File: src/rtl/receiver_pkg.sv
// Shared definitions for the receiver group arbiter: FSM state
// encoding, default parameter values and the group index width helper.
package receiver_pkg;

    localparam int N_GROUPS_DEF = 2;
    localparam int FRAME_W_DEF  = 272;
    localparam int TS_W_DEF     = 24;
    localparam int SEQ_W        = 16;

    localparam logic [1:0] ST_IDLE     = 2'd0;
    localparam logic [1:0] ST_PRESENT  = 2'd1;
    localparam logic [1:0] ST_RELEASE  = 2'd2;
    localparam logic [1:0] ST_WAIT_CLR = 2'd3;

    // Group index width; a single group still needs one bit.
    function automatic int id_w(input int n);
        return (n > 1) ? $clog2(n) : 1;
    endfunction

endpackage

File: src/rtl/rr_arbiter.sv
// Combinational round-robin selector over the per-group request vector.
// Ports: req (requests), last_grant (previous winner), grant (winner
// index), any_grant (at least one request present).
module rr_arbiter #(
    parameter int N    = 2,
    parameter int ID_W = 1
) (
    input  logic [N-1:0]    req,
    input  logic [ID_W-1:0] last_grant,
    output logic [ID_W-1:0] grant,
    output logic            any_grant
);

    int idx;

    // Search starts one past the previous winner and wraps once around.
    always_comb begin
        grant     = '0;
        any_grant = 1'b0;
        idx       = 0;
        for (int i = 1; i <= N; i++) begin
            idx = int'(last_grant) + i;
            if (idx >= N) begin
                idx = idx - N;
            end
            for (int g = 0; g < N; g++) begin
                if (!any_grant && (g == idx) && req[g]) begin
                    any_grant = 1'b1;
                    grant     = ID_W'(g);
                end
            end
        end
    end

endmodule

File: src/rtl/receiver_group_arbiter.sv
// Arbitrates octo sensor groups onto one valid/ready frame stream, tagging
// each frame with group index, capture timestamp and sequence number.
// Ports: clk_96MHz, reset (async, active high), data_avl/sensor_iterations
// (per-group frame inputs), reset_parser (per-group consumed pulse),
// sys_ts (free-running timestamp), out_valid/out_ready handshake and
// out_group/out_ts/out_seq/out_frame payload.
module receiver_group_arbiter
    import receiver_pkg::*;
#(
    parameter int N_GROUPS = N_GROUPS_DEF,
    parameter int FRAME_W  = FRAME_W_DEF,
    parameter int TS_W     = TS_W_DEF,
    parameter int ID_W     = id_w(N_GROUPS)
) (
    input  logic                        clk_96MHz,
    input  logic                        reset,
    input  logic [N_GROUPS-1:0]         data_avl,
    input  logic [N_GROUPS*FRAME_W-1:0] sensor_iterations,
    output logic [N_GROUPS-1:0]         reset_parser,
    output logic [TS_W-1:0]             sys_ts,
    output logic                        out_valid,
    input  logic                        out_ready,
    output logic [ID_W-1:0]             out_group,
    output logic [TS_W-1:0]             out_ts,
    output logic [SEQ_W-1:0]            out_seq,
    output logic [FRAME_W-1:0]          out_frame
);

    logic [1:0]         state_q;
    logic [ID_W-1:0]    last_grant_q;
    logic [ID_W-1:0]    grant;
    logic               any_grant;
    logic [FRAME_W-1:0] sel_frame;
    logic               cur_avl;

    rr_arbiter #(
        .N    (N_GROUPS),
        .ID_W (ID_W)
    ) u_rr (
        .req        (data_avl),
        .last_grant (last_grant_q),
        .grant      (grant),
        .any_grant  (any_grant)
    );

    // Mux the winning group's frame with constant slices only.
    always_comb begin
        sel_frame = '0;
        for (int g = 0; g < N_GROUPS; g++) begin
            if (grant == ID_W'(g)) begin
                sel_frame = sensor_iterations[g*FRAME_W +: FRAME_W];
            end
        end
    end

    // Frame-ready level of the group currently being served.
    always_comb begin
        cur_avl = 1'b0;
        for (int g = 0; g < N_GROUPS; g++) begin
            if (out_group == ID_W'(g)) begin
                cur_avl = data_avl[g];
            end
        end
    end

    always_ff @(posedge clk_96MHz or posedge reset) begin
        if (reset) begin
            sys_ts <= '0;
        end else begin
            sys_ts <= sys_ts + 1'b1;
        end
    end

    always_ff @(posedge clk_96MHz or posedge reset) begin
        if (reset) begin
            state_q      <= ST_IDLE;
            last_grant_q <= ID_W'(N_GROUPS - 1);
            out_valid    <= 1'b0;
            out_group    <= '0;
            out_ts       <= '0;
            out_seq      <= '0;
            out_frame    <= '0;
            reset_parser <= '0;
        end else begin
            reset_parser <= '0;
            case (state_q)
                ST_IDLE: begin
                    if (any_grant) begin
                        out_frame    <= sel_frame;
                        out_group    <= grant;
                        out_ts       <= sys_ts;
                        last_grant_q <= grant;
                        out_valid    <= 1'b1;
                        state_q      <= ST_PRESENT;
                    end
                end
                ST_PRESENT: begin
                    if (out_ready) begin
                        out_valid <= 1'b0;
                        out_seq   <= out_seq + 16'd1;
                        for (int g = 0; g < N_GROUPS; g++) begin
                            if (out_group == ID_W'(g)) begin
                                reset_parser[g] <= 1'b1;
                            end
                        end
                        state_q <= ST_RELEASE;
                    end
                end
                ST_RELEASE: begin
                    state_q <= ST_WAIT_CLR;
                end
                ST_WAIT_CLR: begin
                    // The parser drops data_avl a little after the pulse;
                    // never recapture the same frame while it is still up.
                    if (!cur_avl) begin
                        state_q <= ST_IDLE;
                    end
                end
                default: begin
                    state_q <= ST_IDLE;
                end
            endcase
        end
    end

endmodule

File: config.mk
export PLATFORM = asap7
export DESIGN_NAME = receiver_group_arbiter
export DESIGN_NICKNAME = d
export VERILOG_FILES = /design/src/rtl/receiver_pkg.sv /design/src/rtl/rr_arbiter.sv /design/src/rtl/receiver_group_arbiter.sv
export SDC_FILE = /design/constraint.sdc
export NUM_CORES = 1
export LEC_CHECK = 0
export BUFFER_PORTS_ARGS = -buffer_cell BUFx2_ASAP7_75t_R
export CORE_AREA = 1 1 29.5 29.7
export CORNER = BC
export DETAILED_ROUTE_END_ITERATION = 12
export DIE_AREA = 0 0 30.5 30.7
export HOLD_SLACK_MARGIN = 2.0
export PLACE_DENSITY = 0.57
export REMOVE_ABC_BUFFERS = 1
export SYNTH_ARGS = -nofsm -noshare
export SYNTH_HDL_FRONTEND = slang
export SYNTH_SLANG_ARGS = --single-unit
export TNS_END_PERCENT = 100
File: constraint.sdc
# times in ps, capacitances in fF
create_clock -name clk_96MHz -period 3200 [get_ports clk_96MHz]
set_clock_uncertainty 5 [all_clocks]
set_input_delay 640 -clock clk_96MHz [delete_from_list [all_inputs] [get_ports clk_96MHz]]
set_output_delay 640 -clock clk_96MHz [all_outputs]
set_load 2 [all_outputs]
Word level (Yosys, flattened, before mapping)

Cells that the tools add are included.

Word-level logic and storage cells: 65
Memories kept: 0
Register bits after elaboration: 343
Output and inout port bits: 340
Memory bits (read-only): 0
Latch bits: 0
Bits of input ports: 549
Bits in writable memories: 0

Multiply operators: 0
Magnitude comparators: 2
Bitwise logic cells: 0
Divide/modulo/power cells: 0
Add/sub/neg operators: 6
Multiplexer cells: 22
Shift-type cells: 0
Equality and inequality tests: 8
Reduce and logical (&&, ||, !) cells: 18

Operators by type and width:

| operator                                              | number |
|---|---|
| 2-to-1 mux 272 bit                                    | 1 |
| == test 2 x 32 -> 1 bit (first input constant)        | 2 |
| >= comparator 32 x 3 -> 1 bit (second input constant) | 2 |
| logical NOT 32 bit                                    | 2 |
| 2-to-1 mux 32 bit                                     | 2 |
| subtractor 32 x 3 -> 32 bit (second input constant)   | 2 |
| adder 24 x 1 -> 24 bit (second input constant)        | 1 |
| adder 16 x 1 -> 16 bit (second input constant)        | 1 |
| 2-to-1 mux 1 bit                                      | 12 |
| 2-to-1 mux 2 bit                                      | 5 |
| one-hot mux 2 bit (4 select lines)                    | 1 |
| logical AND 1 bit                                     | 7 |
| != test 2 bit (second input constant)                 | 3 |
| AND reduction 3 bit                                   | 2 |
| == test 2 bit (second input constant)                 | 2 |
| AND reduction 2 bit                                   | 2 |
| adder 1 x 2 -> 3 bit (second input constant)          | 1 |
| logical NOT 1 bit                                     | 3 |
| adder 1 x 1 -> 2 bit (second input constant)          | 1 |
| == test 2 x 1 -> 1 bit (second input constant)        | 1 |
| logical NOT 2 bit                                     | 1 |
| one-hot mux 1 bit (2 select lines)                    | 1 |
| nonzero test 2 bit                                    | 1 |

Depth between registers and ports, before layout

Gate-level depths: netlist of the first run.

Depth in word-level cells: 20
Gate-level depth with buffers: 7
Mapped depth without buffers: 5

Hierarchy

From an unflattened synthesis of the first run, not the netlist that was laid out.

Cell total of the unflattened synthesis: 2072
Area total of the unflattened synthesis: 272.034 um^2

Modules (own cells, without submodules):

| module                 | area an instance (um^2) | seq. area each (um^2) | times used | cells each |
|---|---|---|---|---|
| receiver_group_arbiter | 271.771                 | 130.024               | 1          | 2069 |
| rr_arbiter             | 0.262                   | 0.000                 | 1          | 3 |

Least setup slack after synthesis of the first run

No wires, ideal clock.

Kind: input to register
Start point: input out_ready
End point: register out_seq[15]
Slack: 2396.0 ps
Required time: 3180.3 ps
Stages on the path: 5
Arrival: 784.3 ps
Library setup time: 14.7 ps
Path buffers: 0
Cells stage by stage: INVx1 > OR5x1 > OR5x1 > OR4x1 > XNOR2x2

Word-level cells in the longest chain between the ends: 1

RTL lines:

| element                              | line                          | RTL |
|---|---|---|
| from (decl)                          | receiver_group_arbiter.sv:22  | `input logic out_ready,` |
| AND reduction 2 bit (no source line) | -                             |  |
| to (signal assigned)                 | receiver_group_arbiter.sv:100 | `out_seq <= out_seq + 16'd1;` |
| to (decl)                            | receiver_group_arbiter.sv:25  | `output logic [SEQ_W-1:0] out_seq,` |

No other way between the ends.
A chain may end at the register's enable or synchronous reset.

Final worst setup path of the first run

Start point: input data_avl[0]
End point: register out_frame[37]

Word-level cells in the longest chain between the ends: 15
Elaborated cells between the ends (all ways): 19
Classes of those cells: mux (8); reduce/logical (11)

RTL lines:

| element                                                          | line                         | RTL |
|---|---|---|
| from (decl)                                                      | receiver_group_arbiter.sv:17 | `input logic [N_GROUPS-1:0] data_avl,` |
| logical AND 1 bit                                                | rr_arbiter.sv:27             | `if (!any_grant && (g == idx) && req[g]) begin` |
| 2-to-1 mux 1 bit                                                 | rr_arbiter.sv:27             |  |
| logical NOT 1 bit                                                | rr_arbiter.sv:27             |  |
| logical AND 1 bit (2 in series)                                  | rr_arbiter.sv:27             |  |
| 2-to-1 mux 1 bit                                                 | rr_arbiter.sv:27             |  |
| logical NOT 1 bit                                                | rr_arbiter.sv:27             |  |
| logical AND 1 bit (2 in series)                                  | rr_arbiter.sv:27             |  |
| 2-to-1 mux 1 bit                                                 | rr_arbiter.sv:27             |  |
| logical NOT 1 bit                                                | rr_arbiter.sv:27             |  |
| logical AND 1 bit (2 in series)                                  | rr_arbiter.sv:27             |  |
| 2-to-1 mux 1 bit                                                 | rr_arbiter.sv:27             |  |
| 2-to-1 mux 272 bit / AND reduction 2 bit (equally long branches) | -                            |  |
| to (signal assigned)                                             | receiver_group_arbiter.sv:89 | `out_frame <= sel_frame;` |
| to (decl)                                                        | receiver_group_arbiter.sv:26 | `output logic [FRAME_W-1:0] out_frame` |

Several ways; a longest one is shown, not always the timed one.

==> flow_summary.json, run 1 <==
{
  "status": "finished, violations left",
  "violations": "slew limit",
  "setup_viol": 0,
  "netSwitchingFraction_pct": 37.8,
  "wl_per_cell_um": 2.39,
  "cts.sinks": 343,
  "cp-end-kind": "flop",
  "p_int_mw": 0.498,
  "ant_nets": 0,
  "rsz0062_at_grt": "false",
  "die_area_um2": 936,
  "worst_pin_slew_ps": 391,
  "seqPwrFrac_pct": 40.2,
  "yosysSeqAreaShare_pct": 48.2,
  "grt_usage_pct": 10.1,
  "core_um2": 814,
  "io_pins": 889,
  "p_switching_mw": 0.303,
  "layout_min_cycle_time_ps": 1109,
  "yosys.cell_types.count": 23,
  "clkPwrFrac_pct": 15.6,
  "dr.pass1.iters": 4,
  "vias_per_cell": 6.50,
  "grt_use_m4_pct": 5.09,
  "hold_viol_final": 0,
  "place_area_um2": 350,
  "numPortBuffers": 888,
  "slew_headroom_pct": -22.2,
  "cp.required_ps": 3245,
  "ys_warn_count": 1,
  "fp-row-count": 106,
  "fill_cells": 4413,
  "synth_cells": 2052,
  "worstSetupPathType": "in2reg",
  "cts_resized": 0,
  "drcViolationCount": 0,
  "syn_area_um2": 270,
  "fin_nets": 3742,
  "grt_overflow_total": 0,
  "pwr-share-comb_pct": 44.2,
  "path_max_fanout": 120,
  "routabilityCongestion": 0.611,
  "maxCapViolCount": 0,
  "grt_use_m2_pct": 21.7,
  "totalWireLength_um": 8290,
  "grt_pass1_wl_um": 12000,
  "worstHoldPathType": "reg2reg",
  "cts.htree.levels": 1,
  "die_h_um": 30.7,
  "drive_gt1_share_pct": 40.1,
  "drtIter0Drc": 710,
  "crit_path_start_kind": "input pin",
  "vdd_drop_max_uv": 512,
  "cts_tree": "built",
  "p_leak_nw": 186,
  "avgSynthCellArea_um2": 0.131,
  "p_per_area_mw_per_mm2": 2240,
  "antennaDiodeCount": 0,
  "post-dp-hpwl_um": 6520,
  "start_util_pct": 33.1,
  "fin_setup_tns_ps": 0,
  "max-clock-path-buffers": 3,
  "cts_hold_buffers": 0,
  "fin_crit_sh_pct": 34.7,
  "post_cts.repair.setup_buffers": 0,
  "fin_area_um2": 358,
  "gr-usage-m3_pct": 19.4,
  "synthToLayoutAreaGrowth_pct": 32.9,
  "cts_buffers": 20,
  "finalMaxSlewViolations": 73,
  "grt.busiest_layer": "M2",
  "ys_seq_elements": 343,
  "clk_latency_ps": 71,
  "clkSlewWorstSetupHoldPaths_ps": 13,
  "cts_root_buffer": "BUFx8",
  "grt_start_max_net_pins": 121,
  "worstPathArrival_ps": 1154,
  "grt_pass1_vias": 21300,
  "num_vias": 22600,
  "fmax_mhz": 902,
  "die_w_um": 30.5
}
## flip-flops by register name, summed over array words and instances, names as in the netlist
name,cells
out_valid,1
out_frame,272
reset_parser,2
out_seq,16
sys_ts,24
out_group,1
out_ts,24
state_q,2
last_grant_q,1
## worst paths after layout
kind                                                 start                         end  slack [ps]  cells past startpoint
worst max-delay path                           data_avl[0]   out_frame[37]$_DFFE_PP0P_        2091                      8
max in group asynchronous                            reset    last_grant_q$_DFFE_PP1P_        2364                      5
worst min-delay path            out_frame[266]$_DFFE_PP0P_  out_frame[266]$_DFFE_PP0P_          34                      1
worst min register to register  out_frame[266]$_DFFE_PP0P_  out_frame[266]$_DFFE_PP0P_          34                      1
worst max register to register    last_grant_q$_DFFE_PP1P_   out_frame[37]$_DFFE_PP0P_        2635                      6
min in group asynchronous                            reset  out_frame[261]$_DFFE_PP0P_         578                      2
## critical path, stage by stage
cell and delay, ps:
BUFx2 14, INVx1 10, OAI21x1 12, BUFx6f 25
BUFx6f 53, BUFx6f 64, OA211x2 64, AOI21x1 11
## per-layer routing
metal	vias up	wire, um
M1	8262	-
M2	12000	2820
M3	1719	3680
M4	555	1170
M5	2	625
M6	0	0
M7	-	0
## layout by cell type (no fill, tap or decap), types with 2 or more instances in the layout
cell / synthesis / routed
AND2x2: 12 / 12
AO21x1: 5 / 5
AOI21x1: 275 / 275
BUFx12: 0 / 2
BUFx16f: 0 / 20
BUFx2: 127 / 889
BUFx3: 0 / 5
BUFx6f: 0 / 9
BUFx8: 0 / 7
DFFASRHQNx1: 343 / 343
INVx1: 619 / 618
INVx3: 0 / 4
INVx5: 0 / 2
NAND2x1: 296 / 296
NOR2x1: 4 / 4
OA211x2: 273 / 273
OA21x2: 24 / 24
OAI21x1: 12 / 12
OR2x2: 5 / 5
OR3x1: 10 / 9
OR3x4: 3 / 4
OR4x1: 5 / 5
OR4x2: 3 / 3
OR5x1: 6 / 6
TIEHIx1: 1 / 343
XNOR2x1: 3 / 3
XNOR2x2: 23 / 23
## cells in the mapped netlist
cell	instances	area, um2
AND2x2	12	1.05
AND3x1	1	0.0875
AO21x1	5	0.437
AOI21x1	275	32.1
BUFx2	127	9.26
DFFASRHQNx1	343	130
INVx1	619	27.1
NAND2x1	296	25.9
NOR2x1	4	0.350
OA211x2	273	31.8
OA21x2	24	2.45
OAI21x1	12	1.40
OR2x2	5	0.437
OR2x4	1	0.117
OR3x1	10	0.875
OR3x4	3	0.394
OR4x1	5	0.510
OR4x2	3	0.350
OR5x1	6	0.700
TIEHIx1	1	0.0437
XNOR2x1	3	0.525
XNOR2x2	23	3.69
XOR2x2	1	0.160
## kinds of logic (layout without fill, tap and decap cells)
family | Yosys count | after routing | synth area share [%]
other | 1 | 343 | 0.0162
AO/OA/AOI/OAI | 589 | 589 | 25.3
flip-flops | 343 | 343 | 48.2
XOR/XNOR | 27 | 27 | 1.62
AND/OR/NAND/NOR | 346 | 346 | 11.4
buffers and inverters | 746 | 1556 | 13.5
## cell type report
cell class	instances	area, um2	area share, %
multi-input cells	962	103	28.8
well taps	266	7.76	2.16
clock buffers	28	7.54	2.10
flip-flops and latches	343	130	36.3
repair buffers	904	67.1	18.7
tie cells	343	15.0	4.19
clock inverters	5	0.423	0.118
inverters	619	27.1	7.56
## metrics by stage
stage | utilization (%) | hold slack [ps] | power (mW) | setup WS (ps) | cells
after global routing | 44.0 | 34.9 | 0.828 | 2190 | 3470
after CTS | 43.9 | 34.5 | 0.803 | 2271 | 3468
after global placement | 42.9 | 34.0 | 0.675 | 2198 | 3435
after detailed placement | 42.9 | 34.3 | 0.678 | 2198 | 3435
after floorplan | - | 33.0 | 0.669 | 1220 | 2267
final | 44.0 | 34.1 | 0.801 | 2091 | 3470
## power groups by stage
| stage | Sequential, mW | Clock (mW) | Combinational (mW) |
|---|---|---|---|
| after floorplan | 0.329 | 0 | 0.340 |
| after global placement | 0.326 | 0 | 0.350 |
| after detailed placement | 0.326 | 0 | 0.352 |
| after CTS | 0.323 | 0.127 | 0.353 |
| after global routing | 0.327 | 0.132 | 0.370 |
| final | 0.322 | 0.125 | 0.354 |
Note: power is estimated with default switching activity, not from simulation.
==> inputs of run 2 (changes only) <==
--- a/config.mk
+++ b/config.mk
@@ -5,13 +5,14 @@
 export SDC_FILE = /design/constraint.sdc
 export NUM_CORES = 1
 export LEC_CHECK = 0
+export ABC_AREA = 1
 export BUFFER_PORTS_ARGS = -buffer_cell BUFx2_ASAP7_75t_R
-export CORE_AREA = 1 1 29.5 29.7
+export CORE_AREA = 1 1 29.6 29.8
 export CORNER = BC
 export DETAILED_ROUTE_END_ITERATION = 12
-export DIE_AREA = 0 0 30.5 30.7
+export DIE_AREA = 0 0 30.6 30.8
 export HOLD_SLACK_MARGIN = 2.0
-export PLACE_DENSITY = 0.57
+export PLACE_DENSITY = 0.59
 export REMOVE_ABC_BUFFERS = 1
 export SYNTH_ARGS = -nofsm -noshare
 export SYNTH_HDL_FRONTEND = slang
==> constraint.sdc (replaced) <==
# times in ps, capacitances in fF
create_clock -name clk_96MHz -period 980 [get_ports clk_96MHz]
set_clock_uncertainty 5 [all_clocks]
set_input_delay 196 -clock clk_96MHz [delete_from_list [all_inputs] [get_ports clk_96MHz]]
set_output_delay 196 -clock clk_96MHz [all_outputs]
set_load 2 [all_outputs]
==> run 2 against run 1 <==
The run still ends with slew limit unresolved. Clock power grew to 3.3 times the previous value. Utilization is 0.54 points higher. Global-route usage is 0.41 points higher. Combinational power grew to 4.0 times the previous value. First-iteration DRC count is 32% lower. Non-clock buffer count is 6 higher. Critical endpoint is now out_frame[58]$_DFFE_PP0P_. Final cell count is 2.1% higher.
==> flow_summary.json, run 2 <==
{
  "cts_resized": 0,
  "p_int_mw": 1.70,
  "cp.buffers_inverters": 4,
  "die_w_um": 30.6,
  "totalWireLength_um": 8610,
  "post-dp-hpwl_um": 6650,
  "netSwitchingFraction_pct": 39.8,
  "cp.required_ps": 1025,
  "worstSetupPathType": "in2reg",
  "yosys.area.top_type_share_pct": 46.9,
  "async_flop_share_pct": 100,
  "vdd_drop_max_uv": 2490,
  "cts.sinks": 343,
  "drive_gt1_share_pct": 30.4,
  "clkSlewWorstSetupHoldPaths_ps": 13,
  "antennaDiodeCount": 0,
  "startpoint": "data_avl[1]",
  "grt_pass1_wl_um": 12500,
  "netlist_top_cells_area": "DFFASRHQNx1 47%, OAI22x1 14%, NOR2x1 11%, INVx1 9.9%, AO21x1 9.7%",
  "dr.pass1.iters": 4,
  "synth_area_leader_cell": "DFFASRHQNx1",
  "p_leak_nw": 155,
  "synthTopCellsByCount": "626 x INVx1, 343 x DFFASRHQNx1, 343 x NOR2x1",
  "cts_root_buffer": "BUFx8",
  "layout_common_cells": "892 x BUFx2, 625 x INVx1, 343 x NOR2x1, 343 x DFFASRHQNx1, 343 x TIEHIx1",
  "r2r_slack_ps": 577,
  "die_h_um": 30.8,
  "place_area_um2": 356,
  "numPortBuffers": 888,
  "wl_m4_um": 1470,
  "violations": "slew limit",
  "seqPwrFrac_pct": 35.9,
  "fp-row-count": 106,
  "rsz0062_at_grt": "false",
  "cts_buffers": 20,
  "cp-end-kind": "flop",
  "path_cells": "BUFx2 -> INVx1 -> AO21x2 -> BUFx6f -> BUFx3 -> AO21x1 -> OAI22x1",
  "avgSynthCellArea_um2": 0.131,
  "cts.htree.levels": 1,
  "io_pins": 889,
  "finalMaxSlewViolations": 16,
  "layout_min_cycle_time_ps": 477,
  "core_um2": 818,
  "cts_tree": "built",
  "grt_pass1_vias": 20700,
  "fin_crit_sh_pct": 48.7,
  "top_regs": "out_frame (272), out_ts (24), sys_ts (24)",
  "fin_nets": 3813,
  "synthToLayoutAreaGrowth_pct": 31.3,
  "wl_m3_um": 3530,
  "worst_pin_slew_ps": 330,
  "grt_start_max_net_pins": 129,
  "status": "finished, violations left",
  "cts_hold_buffers": 0,
  "synth_cells": 2119,
  "ys_warn_count": 1,
  "top_register": "out_frame",
  "p_total_mw": 2.83,
  "final_common_cell": "BUFx2",
  "num_vias": 22600,
  "wl_per_cell_um": 2.43,
  "slowest_stage": "BUFx3",
  "max-clock-path-buffers": 3,
  "setup_viol": 0,
  "ant_nets": 0,
  "syn_area_um2": 277,
  "fin_area_um2": 364,
  "wl_m2_um": 2880,
  "critical-path-top-delay-family": "buffers and inverters",
  "clk_latency_ps": 71,
  "slew_headroom_pct": -3.15,
  "timing.rr.start": "state_q[1]$_DFFE_PP0P_",
  "yosysSeqAreaShare_pct": 46.9,
  "clkPwrFrac_pct": 14.7,
  "grt_overflow_total": 0,
  "worstHoldPathType": "reg2reg",
  "yosys.cell_types.count": 26,
  "fill_cells": 4525,
  "start_util_pct": 33.9,
  "path_max_fanout": 102,
  "grt_usage_pct": 10.5,
  "fmax_mhz": 2100,
  "yosys.cell_count.top_type": "INVx1",
  "drtIter0Drc": 480,
  "pwr-share-comb_pct": 49.4,
  "vias_per_cell": 6.38,
  "hold_viol_final": 0,
  "synthFlopType": "DFFASRHQNx1",
  "die_area_um2": 942,
  "crit_path_start_kind": "input pin",
  "maxCapViolCount": 0,
  "drcViolationCount": 0,
  "routabilityCongestion": 0.610,
  "worstPathArrival_ps": 522,
  "max_stage_delay_ps": 75,
  "largest_reg_flops": 272,
  "post_cts.repair.setup_buffers": 0,
  "ys_seq_elements": 343,
  "hold_start": "out_frame[28]$_DFFE_PP0P_",
  "p_per_area_mw_per_mm2": 7760,
  "p_switching_mw": 1.13
}
[run 2: cell types whose count changed in the layout (fill, tap and decap cells not counted), moves of 19 or more]
cell and delta:
OA211x2 -273, AOI21x1 -269, OA21x2 -19, XNOR2x2 -23, OAI22x1 +272, AO21x1 +299
NOR2x1 +339, NAND2x1 -276, XOR2x2 +27
[run 2: metrics by stage]
step	hold slack [ps]	cells	TNS, ps	util (%)	setup WS (ps)
4_1_cts	34.1	3540	0	44.5	541
6_report	33.9	3542	0	44.5	503
5_1_grt	34.3	3542	0	44.5	509
3_3_place_gp	33.7	3506	0	43.5	469
3_5_place_dp	33.7	3506	0	43.5	465
2_1_floorplan	32.9	2332	-279710	-	-1019
[run 2: cell families after synthesis]
| kind of cell | after synthesis | share of synthesized area (%) |
|---|---|---|
| AO/OA/AOI/OAI | 591 | 24.5 |
| buffers and inverters | 757 | 14.2 |
| AND/OR/NAND/NOR | 399 | 12.8 |
| other | 1 | 0.0158 |
| XOR/XNOR | 28 | 1.62 |
| flip-flops | 343 | 46.9 |
[run 2: cell type report]
type	count	area (um2)	share of cell area [%]
Sequential cell	343	130	35.7
Multi-Input combinational cell	1018	108	29.7
Timing Repair Buffer	910	67.7	18.6
Inverter	628	27.7	7.59
Tie cell	343	15.0	4.12
Tap cell	266	7.76	2.13
Clock buffer	30	7.64	2.10
Clock inverter	4	0.379	0.104
[run 2: worst register-to-register path: stages, from the launching register on]
cell and delay (ps):
DFFASRHQNx1 65, NAND2x1 10, AO21x2 57, BUFx6f 50
BUFx3 132, AO21x1 56, OAI22x1 9
[run 2: worst paths after layout]
path,cells after the start,endpoint
worst min-delay path,1,out_frame[28]$_DFFE_PP0P_
worst min register to register,1,out_frame[28]$_DFFE_PP0P_
worst max-delay path,7,out_frame[58]$_DFFE_PP0P_
max in group asynchronous,4,out_frame[175]$_DFFE_PP0P_
worst max register to register,6,out_frame[58]$_DFFE_PP0P_
min in group asynchronous,2,out_frame[245]$_DFFE_PP0P_
[run 2: power by group through the flow]
stage | combinational [mW] | sequential (mW) | clock, mW
after detailed placement | 1.39 | 1.02 | 0
after floorplan | 1.64 | 1.02 | 0
after global routing | 1.46 | 1.03 | 0.437
after global placement | 1.38 | 1.03 | 0
final | 1.40 | 1.01 | 0.415
after CTS | 1.39 | 1.01 | 0.422
[run 2: layer usage]
layer | share of wire, % | track usage, %
M7 | 0 | 0
M6 | 0.070 | 0
M5 | 8.4 | 5.10
M4 | 17 | 6.88
M3 | 41 | 18.3
M2 | 33 | 22.5
